**config.mk**
```make
export PLATFORM = asap7
export DESIGN_NAME = div_ratio_ctrl_flat
export DESIGN_NICKNAME = d
export VERILOG_FILES = /design/src/rtl/div_ratio_ctrl_if.sv /design/src/rtl/div_ratio_ctrl.sv /design/src/flat_wrapper.sv
export SDC_FILE = /design/constraint.sdc
export NUM_CORES = 1
export LEC_CHECK = 0
export BUFFER_PORTS_ARGS = -buffer_cell BUFx3_ASAP7_75t_R
export CAP_MARGIN = 20
export CELL_PAD_IN_SITES_DETAIL_PLACEMENT = 1
export CELL_PAD_IN_SITES_GLOBAL_PLACEMENT = 2
export CORE_MARGIN = 0.5
export CORE_UTILIZATION = 27
export CORNER = TC
export CTS_BUF_LIST = BUFx8_ASAP7_75t_R BUFx16f_ASAP7_75t_R
export DETAILED_ROUTE_END_ITERATION = 8
export PLACE_DENSITY = 0.71
export REMOVE_ABC_BUFFERS = 1
export SYNTH_ARGS = -nofsm -noshare
export SYNTH_HDL_FRONTEND = slang
export SYNTH_SLANG_ARGS = --single-unit
```
**constraint.sdc**
```tcl
# times in ps, capacitances in fF
create_clock -name clk -period 380 [get_ports clk]
set_input_delay 76 -clock clk [delete_from_list [all_inputs] [get_ports clk]]
set_output_delay 76 -clock clk [all_outputs]
set_load 0.5 [all_outputs]
```
**src/rtl/div_ratio_ctrl_if.sv**
```systemverilog
// Request channel between the register/config block and the divider ratio controller.
interface div_ratio_ctrl_if #(
  parameter int WIDTH = 8
);
  logic             req_valid;
  logic             req_ready;
  logic [WIDTH-1:0] req_div;

  modport master (output req_valid, output req_div, input req_ready);
  modport slave  (input req_valid, input req_div, output req_ready);
endinterface

```
**src/rtl/div_ratio_ctrl.sv**
```systemverilog
// Run-time ratio controller for the even/odd divider pair: validates requests, drains the
// output at a low phase, pulses the core reset, lets one output period settle, then locks.
module div_ratio_ctrl #(
  parameter int WIDTH   = 8,
  parameter int RST_CYC = 2
) (
  input  logic             clk,
  input  logic             reset,
  div_ratio_ctrl_if.slave  req,
  input  logic             i_div_in,
  output logic [WIDTH-1:0] o_div_p,
  output logic             o_odd_sel,
  output logic             o_core_rst,
  output logic             o_out_en,
  output logic             o_locked,
  output logic             o_err
);

  typedef enum logic [2:0] {IDLE, RUN, DRAIN, APPLY, SETTLE} state_t;

  state_t           r_state, w_state;
  logic [WIDTH-1:0] r_curN, w_curN;
  logic [WIDTH-1:0] r_cnt, w_cnt;
  logic [WIDTH-1:0] r_divP, w_divP;
  logic             r_reqReady, w_reqReady;
  logic             r_oddSel, w_oddSel;
  logic             r_coreRst, w_coreRst;
  logic             r_outEn, w_outEn;
  logic             r_locked, w_locked;
  logic             r_err, w_err;
  logic             r_sync1, r_sync2;
  logic             w_accept, w_legal;

  // Odd core counts the full ratio; even core counts half a period.
  function automatic logic [WIDTH-1:0] mapDiv(input logic [WIDTH-1:0] n);
    return n[0] ? n : (n >> 1);
  endfunction

  assign w_accept = req.req_valid & r_reqReady;
  assign w_legal  = (req.req_div >= WIDTH'(2));

  always_comb begin
    w_state    = r_state;
    w_curN     = r_curN;
    w_cnt      = r_cnt;
    w_divP     = r_divP;
    w_reqReady = r_reqReady;
    w_oddSel   = r_oddSel;
    w_coreRst  = r_coreRst;
    w_outEn    = r_outEn;
    w_locked   = r_locked;
    w_err      = 1'b0;
    case (r_state)
      IDLE: begin
        if (w_accept) begin
          if (!w_legal) begin
            w_err = 1'b1;
          end else begin
            w_curN     = req.req_div;
            w_divP     = mapDiv(req.req_div);
            w_oddSel   = req.req_div[0];
            w_coreRst  = 1'b1;
            w_cnt      = WIDTH'(RST_CYC);
            w_reqReady = 1'b0;
            w_state    = APPLY;
          end
        end
      end
      RUN: begin
        if (w_accept) begin
          if (!w_legal) begin
            w_err = 1'b1;
          end else if (req.req_div != r_curN) begin
            w_curN     = req.req_div;
            w_locked   = 1'b0;
            w_reqReady = 1'b0;
            w_state    = DRAIN;
          end
        end
      end
      // Gate only while the fed-back clock is low so the output never sees a runt pulse.
      DRAIN: begin
        if (!r_sync2) begin
          w_outEn   = 1'b0;
          w_divP    = mapDiv(r_curN);
          w_oddSel  = r_curN[0];
          w_coreRst = 1'b1;
          w_cnt     = WIDTH'(RST_CYC);
          w_state   = APPLY;
        end
      end
      APPLY: begin
        if (r_cnt == WIDTH'(1)) begin
          w_coreRst = 1'b0;
          w_cnt     = r_curN;
          w_state   = SETTLE;
        end else begin
          w_cnt = r_cnt - WIDTH'(1);
        end
      end
      SETTLE: begin
        if (r_cnt == WIDTH'(1)) begin
          w_outEn    = 1'b1;
          w_locked   = 1'b1;
          w_reqReady = 1'b1;
          w_state    = RUN;
        end else begin
          w_cnt = r_cnt - WIDTH'(1);
        end
      end
      default: w_state = IDLE;
    endcase
  end

  always_ff @(posedge clk or posedge reset) begin
    if (reset) begin
      r_state    <= IDLE;
      r_curN     <= '0;
      r_cnt      <= '0;
      r_divP     <= '0;
      r_reqReady <= 1'b1;
      r_oddSel   <= 1'b0;
      r_coreRst  <= 1'b1;
      r_outEn    <= 1'b0;
      r_locked   <= 1'b0;
      r_err      <= 1'b0;
      r_sync1    <= 1'b0;
      r_sync2    <= 1'b0;
    end else begin
      r_state    <= w_state;
      r_curN     <= w_curN;
      r_cnt      <= w_cnt;
      r_divP     <= w_divP;
      r_reqReady <= w_reqReady;
      r_oddSel   <= w_oddSel;
      r_coreRst  <= w_coreRst;
      r_outEn    <= w_outEn;
      r_locked   <= w_locked;
      r_err      <= w_err;
      r_sync1    <= i_div_in;
      r_sync2    <= r_sync1;
    end
  end

  assign req.req_ready = r_reqReady;
  assign o_div_p       = r_divP;
  assign o_odd_sel     = r_oddSel;
  assign o_core_rst    = r_coreRst;
  assign o_out_en      = r_outEn;
  assign o_locked      = r_locked;
  assign o_err         = r_err;

endmodule

```
**src/flat_wrapper.sv**
```systemverilog
// flat-port wrapper written by rule: the top's interface ports become plain ports
module div_ratio_ctrl_flat 
#(
  parameter int WIDTH   = 8,
  parameter int RST_CYC = 2
)
  (clk, reset, i_div_in, o_div_p, o_odd_sel, o_core_rst, o_out_en, o_locked, o_err, req_req_valid, req_req_div, req_req_ready);
  div_ratio_ctrl_if #(.WIDTH(WIDTH)) req_i ();
  input  logic clk;
  input  logic reset;
  input  logic i_div_in;
  output logic [WIDTH-1:0] o_div_p;
  output logic o_odd_sel;
  output logic o_core_rst;
  output logic o_out_en;
  output logic o_locked;
  output logic o_err;
  input wire logic [$bits(req_i.req_valid)-1:0] req_req_valid;
  input wire logic [$bits(req_i.req_div)-1:0] req_req_div;
  output wire logic [$bits(req_i.req_ready)-1:0] req_req_ready;
  assign req_i.req_valid = req_req_valid;
  assign req_i.req_div = req_req_div;
  assign req_req_ready = req_i.req_ready;
  div_ratio_ctrl #(.WIDTH(WIDTH), .RST_CYC(RST_CYC)) u_core (.clk(clk), .reset(reset), .req(req_i), .i_div_in(i_div_in), .o_div_p(o_div_p), .o_odd_sel(o_odd_sel), .o_core_rst(o_core_rst), .o_out_en(o_out_en), .o_locked(o_locked), .o_err(o_err));
endmodule
```
# Word-level counts from Yosys, hierarchy flattened
# Cells that the tools add are included.
# word_totals
input_bits,12
n_memories,0
reg_bits,35
wordCells,96
rom_bits,0
output_inout_bits,14
mem_bits_rw,0
latchBits,0
# classes
n_lt_le_gt_ge,1
mul,0
muxes,49
add_sub_neg,1
reduce_logical,17
n_bitwise,1
shifts,0
div_mod_pow,0
eq_ne,15
# ops
op,count
$mux W8,15
$pmux W8 S2,2
$pmux W8 S4,1
$mux W3,8
$mux W1,17
$pmux W3 S5,1
$reduce_and A5 Y1,3
$ne A2 B1 Y1 const B,7
$eq A8 B1 Y1 const B,1
$ge A8 B2 Y1 const B,1
$ne A8 B8 Y1,1
$reduce_and A8 Y1,1
$reduce_bool A2 Y1,4
$sub A8 B1 Y8 const B,1
$reduce_and A7 Y1,1
$eq A3 B2 Y1 const B,2
$pmux W1 S2,3
$pmux W1 S3,2
$reduce_and A6 Y1,1
$reduce_bool A3 Y1,2
$ne A2 B2 Y1 const B,2
$reduce_and A4 Y1,1
$reduce_bool A4 Y1,1
$eq A3 B1 Y1 const B,1
other kinds (5),5

# Logic depth before layout (Yosys ltp)
# Gate-level depths: netlist of the first run.
# logic_depth
word_depth,5
mapped_depth,9
depth_no_buf,6

# Least setup slack after synthesis of the first run
# No wires, ideal clock.
# synth_path
path_kind,register to register
startpoint,register u_core.r_curN[3]
endpoint,register u_core.r_curN[3]
arrival_ps,294.3
path_buffers,1
required_time_ps,361.2
stages_incl_launch_ff,7
path_slack_ps,66.9
path_cell_list,DFFASRHQNx1 -> XNOR2x1 -> OR4x1 -> OR5x1 -> NAND3x2 -> BUFx12f -> OA21x2
# synth_between
elab_chain_cells,3
# synth_lines
item,line,text
"start, declared",div_ratio_ctrl.sv:22,"logic [WIDTH-1:0] r_curN, w_curN;"
"start signal, assigned",div_ratio_ctrl.sv:131,r_curN <= w_curN;
$ne A8 B8 Y1,div_ratio_ctrl.sv:73,end else if (req.req_div != r_curN) begin
$ne A2 B1 Y1 (no line),n/a,
$reduce_and A6 Y1 (no line),n/a,
# Every way passes these cells.
# A chain may end at the register's enable or synchronous reset.

# Final worst setup path of the first run
# layout_path
startpoint,register u_core.r_curN[5]
endpoint,register u_core.r_curN[6]
# Same word-level chain as after synthesis.

==> results of run 1 <==
power by group through the flow:
stage	combinational [uW]	clock (uW)	sequential, uW
4_1_cts	15.7	84.5	76.6
5_1_grt	16.8	87.2	76.5
2_1_floorplan	9.30	0	78.4
6_report	15.7	81.8	76.6
3_5_place_dp	15.7	0	78.4
3_3_place_gp	15.7	0	78.4
path summary, 6_finish.rpt:
check                      slack [ps]                end             start
max                                57   u_core.r_curN[6]  u_core.r_curN[5]
min                                29     u_core.r_sync1          i_div_in
max reg2reg                        57   u_core.r_curN[6]  u_core.r_curN[5]
min reg2reg                        48     u_core.r_sync2    u_core.r_sync1
max in group asynchronous         232     u_core.r_sync2             reset
min in group asynchronous          61  u_core.o_div_p[6]             reset
stage by stage:
stage / std cells / util
global placement: 360 / 0.3267
finish: 366 / 0.3349
detailed placement: 360 / 0.3267
CTS: 366 / 0.3349
floorplan: 251 / -
global route: 366 / 0.3349
per-layer routing:
| metal | part of all wire | up-vias | wire length [um] | track usage |
|---|---|---|---|---|
| M1 | - | 853 | - | - |
| M2 | 0.45 | 1319 | 301 | 0.1555 |
| M3 | 0.48 | 91 | 318 | 0.1173 |
| M6 | 0 | 0 | 0 | 0 |
| M7 | 0 | - | 0 | 0 |
| M5 | 0.016 | 0 | 11 | 0.01632 |
| M4 | 0.052 | 16 | 35 | 0.01552 |
worst register-to-register path, delay by kind of cell (launching register included):
kind	cells	stage delay, ps
AND/OR/NAND/NOR	3	151
flip-flops	1	83
XOR/XNOR	1	33
AO/OA/AOI/OAI	1	39
cells in the final DEF (no fill, tap or decap), drive strengths merged, types with 7 or more instances in the layout:
master	count
DFFASRHQN	35
XNOR2	9
OR3	14
BUF	36
OA21	24
TIEHI	35
NAND2	25
OA211	11
AND3	7
AOI21	7
INV	36
AO21	20
cells by family (layout without fill, tap and decap cells):
logic type	Yosys count	after routing
XOR/XNOR	9	9
buffers and inverters	45	72
AO/OA/AOI/OAI	74	74
flip-flops	35	35
other	1	35
AND/OR/NAND/NOR	63	63
state kept, by name (all words and copies together) (netlist names):
name / count
u_core.o_div_p: 8
u_core.r_cnt: 8
u_core.r_curN: 8
u_core.r_state: 3
u_core.o_core_rst: 1
u_core.o_err: 1
u_core.o_locked: 1
u_core.o_odd_sel: 1
u_core.o_out_en: 1
u_core.r_sync1: 1
u_core.r_sync2: 1
u_core.req.req_ready: 1
final cells by class:
cell class	instances	area, um2	share of cell area
multi-input cells	146	15.45	0.4099
flip-flops and latches	35	13.27	0.3519
repair buffers	31	2.712	0.07193
well taps	78	2.274	0.06032
inverters	35	1.545	0.04099
tie cells	35	1.531	0.04060
clock buffers	5	0.8748	0.02320
clock inverters	1	0.04374	0.001160
==> impl_metrics.env, run 1 <==
export IMPL_clkSlewWorstSetupHoldPaths_ps=15
export IMPL_cts_buffers=5
export IMPL_clkLatencyLatePin_ps=47
export IMPL_cellInternalPower_uw=127.8
export IMPL_synth_cell_types=33
export IMPL_hold_class="in -> reg"
export IMPL_comb_power_share=0.090
export IMPL_synth_async_reset_ratio=1.000
export IMPL_fin_crit_sh=0.8505
export IMPL_layout_setup_ws_ps=56.82
export IMPL_switchingPower_uw=46.29
export IMPL_ys_seq_elements=35
export IMPL_drive_above_1_share=0.3125
export IMPL_ctsResizeCount=0
export IMPL_yosys_warnings=1
export IMPL_start_util=0.2788
export IMPL_yosys_area_share_adder=0
export IMPL_synthMostInstantiatedCell="DFFASRHQNx1"
export IMPL_dieArea_um2=138.8
export IMPL_cts_hold_buffers=0
export IMPL_critPathSlowestCell="DFFASRHQNx1"
export IMPL_crit_type="reg -> reg"
export IMPL_worst_ir_drop_vdd_mv=1.597
export IMPL_final_min_clock_period_ps=323.2
export IMPL_drtIter0Drc=73
export IMPL_syn_area_per_cell_um2=0.1383
export IMPL_cts_root_buf="BUFx8"
export IMPL_synthCells=227
export IMPL_dpl_cell_area_um2=36.79
export IMPL_cp_arrival_ps=353
export IMPL_holdPathStages=1
export IMPL_wire_per_inst_um=1.822
export IMPL_p_clk_frac=0.470
export IMPL_finalSetupViolCount=0
export IMPL_ant_nets=0
export IMPL_wirelength_um=667
export IMPL_grt_util_all_layers=0.06197
export IMPL_slowest_delay_ps=83
export IMPL_yosys_area_share_simple=0.1895
export IMPL_status="finished clean"
export IMPL_cts_sinks=35
export IMPL_relSlewSlack=0.5258
export IMPL_drt_pass1_iterations=2
export IMPL_cp_required_ps=409
export IMPL_switching_share=0.2659
export IMPL_drc=0
export IMPL_slew_viol_final=0
export IMPL_clock_skew_final_ps=2.067
export IMPL_finalHoldViolations=0
export IMPL_cellLeakagePower_uw=0.03258
export IMPL_cts_tree="built"
export IMPL_vias_per_cell=6.227
export IMPL_critical_path_depth=5
export IMPL_cts_setup_buffers=0
export IMPL_finalSetupTns_ps=0
export IMPL_whs_ps=28.57
export IMPL_grt_pass1_wl_mm=1.061
export IMPL_die_w_um=11.78
export IMPL_tightest_slew_ps=151.7
export IMPL_dp_slack_ps=40.61
export IMPL_synth_xor_area_frac=0.04830
export IMPL_power_density_nw_per_um2=4617
export IMPL_grt_start_max_net_pins=18
export IMPL_nets=301
export IMPL_synth_compound_area_share=0.2545
export IMPL_ys_seq_area_frac=0.4227
export IMPL_p_seq_frac=0.440
export IMPL_drv_cap=0
export IMPL_coreArea_um2=112.6
export IMPL_routabilityCongestion=0.5306
export IMPL_syn2layout_area_growth_pct=20.11
export IMPL_end_kind="register"
export IMPL_rsz0062_at_grt="false"
export IMPL_grt_pass1_vias=2115
export IMPL_cts_htree_levels=2
export IMPL_die_h_um=11.78
export IMPL_power_uw=174.1
export IMPL_critPathLaunchType="register"
export IMPL_portBuffers=25
export IMPL_synth_area_um2=31.39
export IMPL_critPathBufInv=0
export IMPL_clock_path_buffers=2
export IMPL_num_rows=39
export IMPL_io_pins=26
export IMPL_reg2regPathDepth=5
export IMPL_crit_chain="XNOR2x1, OR3x1, OR5x1, NAND3x2, OA21x2"
export IMPL_grt_ovfl_total=0
export IMPL_synth_top_cell_by_area="DFFASRHQNx1"
export IMPL_final_area_um2=37.70
export IMPL_crit_fanout=17
export IMPL_synth_comb_area_leader="compound AO/OA/AOI/OAI gates"
export IMPL_netlist_area_leader_share=0.4227
export IMPL_ys_flop_type="DFFASRHQNx1"
export IMPL_max_freq_mhz=3094
export IMPL_vias=2279
export IMPL_n_fill_cell=674
export IMPL_cp_top_family="simple AND/OR/NAND/NOR gates"
export IMPL_antennaDiodeCount=0
export IMPL_hpwlAfterDp_um=498.9
export IMPL_yosys_top_cells_area="DFFASRHQNx1 42%, OA21x2 7.8%, NAND2x1 7.0%"
export IMPL_synth_commonest_cells="35 x DFFASRHQNx1, 34 x INVx1, 25 x NAND2x1"
(Power assumes the default switching activity.)
==> run 2, diff against run 1 <==
--- a/config.mk
+++ b/config.mk
@@ -7,7 +7,7 @@
 export LEC_CHECK = 0
 export BUFFER_PORTS_ARGS = -buffer_cell BUFx3_ASAP7_75t_R
 export CAP_MARGIN = 20
-export CELL_PAD_IN_SITES_DETAIL_PLACEMENT = 1
+export CELL_PAD_IN_SITES_DETAIL_PLACEMENT = 0
 export CELL_PAD_IN_SITES_GLOBAL_PLACEMENT = 2
 export CORE_MARGIN = 0.5
 export CORE_UTILIZATION = 27
@@ -16,6 +16,7 @@
 export DETAILED_ROUTE_END_ITERATION = 8
 export PLACE_DENSITY = 0.71
 export REMOVE_ABC_BUFFERS = 1
+export SKIP_CTS_REPAIR_TIMING = 1
 export SYNTH_ARGS = -nofsm -noshare
 export SYNTH_HDL_FRONTEND = slang
 export SYNTH_SLANG_ARGS = --single-unit
==> run 2 against run 1 <==
Effect of this change:
- cell count rose by 0.55%
- clock skew is 0.47 ps higher
- maximum frequency is 0.68% lower
- largest cell class unchanged
- hold slack got worse by 0.28 ps
- largest power group unchanged
- worst setup slack got worse by 2.2 ps
==> impl_metrics.env, run 2 (same netlist as run 1, synthesis figures left out) <==
export IMPL_layout_common_cells="35 x DFFASRHQNx1, 35 x TIEHIx1, 34 x INVx1, 31 x BUFx3, 25 x NAND2x1"
export IMPL_dp_slack_ps=42.58
export IMPL_cts_tree="built"
export IMPL_grt_pass1_vias=2044
export IMPL_crit_fanout=17
export IMPL_num_rows=39
export IMPL_grt_pass1_wl_mm=1.033
export IMPL_dr_wl_m4_um=40
export IMPL_wirelength_um=650
export IMPL_critPathSlowestCell="DFFASRHQNx1"
export IMPL_final_min_clock_period_ps=325.4
export IMPL_crit_chain="XNOR2x1, OR3x1, OR5x1, NAND3x2, OA21x2"
export IMPL_relSlewSlack=0.5336
export IMPL_grt_util_all_layers=0.05990
export IMPL_post_route_util=0.3372
export IMPL_cp_arrival_ps=355
export IMPL_cts_htree_levels=2
export IMPL_finalSetupTns_ps=0
export IMPL_coreArea_um2=112.6
export IMPL_wire_per_inst_um=1.766
export IMPL_layout_setup_ws_ps=54.61
export IMPL_route_m3_wl_um=301
export IMPL_fin_crit_sh=0.8563
export IMPL_slew_viol_final=0
export IMPL_drive_above_1_share=0.3207
export IMPL_power_uw=188.2
export IMPL_die_w_um=11.78
export IMPL_die_h_um=11.78
export IMPL_tightest_slew_ps=149.2
export IMPL_grt_ovfl_total=0
export IMPL_clkLatencyLatePin_ps=48
export IMPL_rsz0062_at_grt="false"
export IMPL_hold_class="in -> reg"
export IMPL_cts_sinks=35
export IMPL_crit_type="reg -> reg"
export IMPL_vias_per_cell=6.158
export IMPL_clkSlewWorstSetupHoldPaths_ps=15
export IMPL_status="finished clean"
export IMPL_syn2layout_area_growth_pct=20.95
export IMPL_vias=2266
export IMPL_clock_skew_final_ps=2.534
export IMPL_drt_pass1_iterations=3
export IMPL_cts_buffers=5
export IMPL_hpwlAfterDp_um=480.1
export IMPL_clock_path_buffers=2
export IMPL_slowest_delay_ps=84
export IMPL_end_kind="register"
export IMPL_worst_ir_drop_vdd_mv=1.789
export IMPL_grt_start_max_net_pins=18
export IMPL_cts_root_buf="BUFx8"
export IMPL_cp_required_ps=410
export IMPL_cp_top_family="simple AND/OR/NAND/NOR gates"
export IMPL_max_freq_mhz=3073
export IMPL_start_util=0.2788
export IMPL_critPathLaunchType="register"
export IMPL_antennaDiodeCount=0
export IMPL_nets=301
export IMPL_critPathBufInv=0
export IMPL_io_pins=26
export IMPL_wl_m2_um=296
export IMPL_ant_nets=0
export IMPL_routabilityCongestion=0.5306
export IMPL_dieArea_um2=138.8
export IMPL_finalHoldViolations=0
export IMPL_portBuffers=25
export IMPL_cellLeakagePower_uw=0.03292
export IMPL_topRoutingLayerUsed="M5"
export IMPL_power_density_nw_per_um2=4958
export IMPL_finalSetupViolCount=0
export IMPL_drc=0
export IMPL_drv_cap=0
export IMPL_drtIter0Drc=60
run 2: cell count changes in the layout (fill, tap and decap cells not counted):
| cell | change |
|---|---|
| BUFx8 | +1 |
| INVx2 | +1 |
| INVx1 | -1 |
| INVx3 | +1 |
run 2: through the flow:
step / instances / area [um2] / hold WS (ps)
final: 368 / 37.97 / 28.28
after global routing: 368 / 37.97 / 26.72
after CTS: 368 / 37.97 / 27.30
after detailed placement: 360 / 36.79 / 47.78
after global placement: 360 / 36.79 / 47.22
after floorplan: 251 / 31.80 / 46.63
run 2: power breakdown:
part / leakage [uW] / total (uW) / switching, uW / internal (uW)
registers: 0.00606 / 76.4 / 0.227 / 76.2
clock network: 0.00156 / 96.2 / 40.9 / 55.2
logic: 0.0253 / 15.6 / 9.43 / 6.15
total: 0.0329 / 188 / 50.6 / 138
run 2: path summary, 6_finish.rpt:
path	start	endpoint	slack [ps]	depth (start not counted)
worst min register to register	u_core.r_sync1	u_core.r_sync2	47	1
worst max-delay path	u_core.r_curN[5]	u_core.r_curN[4]	55	5
worst min-delay path	i_div_in	u_core.r_sync1	28	1
min in group asynchronous	reset	u_core.o_div_p[6]	59	2
max in group asynchronous	reset	u_core.r_sync2	233	3
worst max register to register	u_core.r_curN[5]	u_core.r_curN[4]	55	5
run 2: cell type report:
cell class,count,area [um2]
fillers,584,74.62
multi-input cells,146,15.45
flip-flops and latches,35,13.27
repair buffers,31,2.712
well taps,78,2.274
inverters,35,1.545
tie cells,35,1.531
clock buffers,6,1.050
clock inverters,2,0.1312
run 2: per-layer routing:
| layer | vias up | global-route usage |
|---|---|---|
| M6 | 0 | 0 |
| M3 | 110 | 0.1094 |
| M1 | 856 | - |
| M4 | 17 | 0.01728 |
| M7 | - | 0 |
| M5 | 0 | 0.01420 |
| M2 | 1283 | 0.1545 |
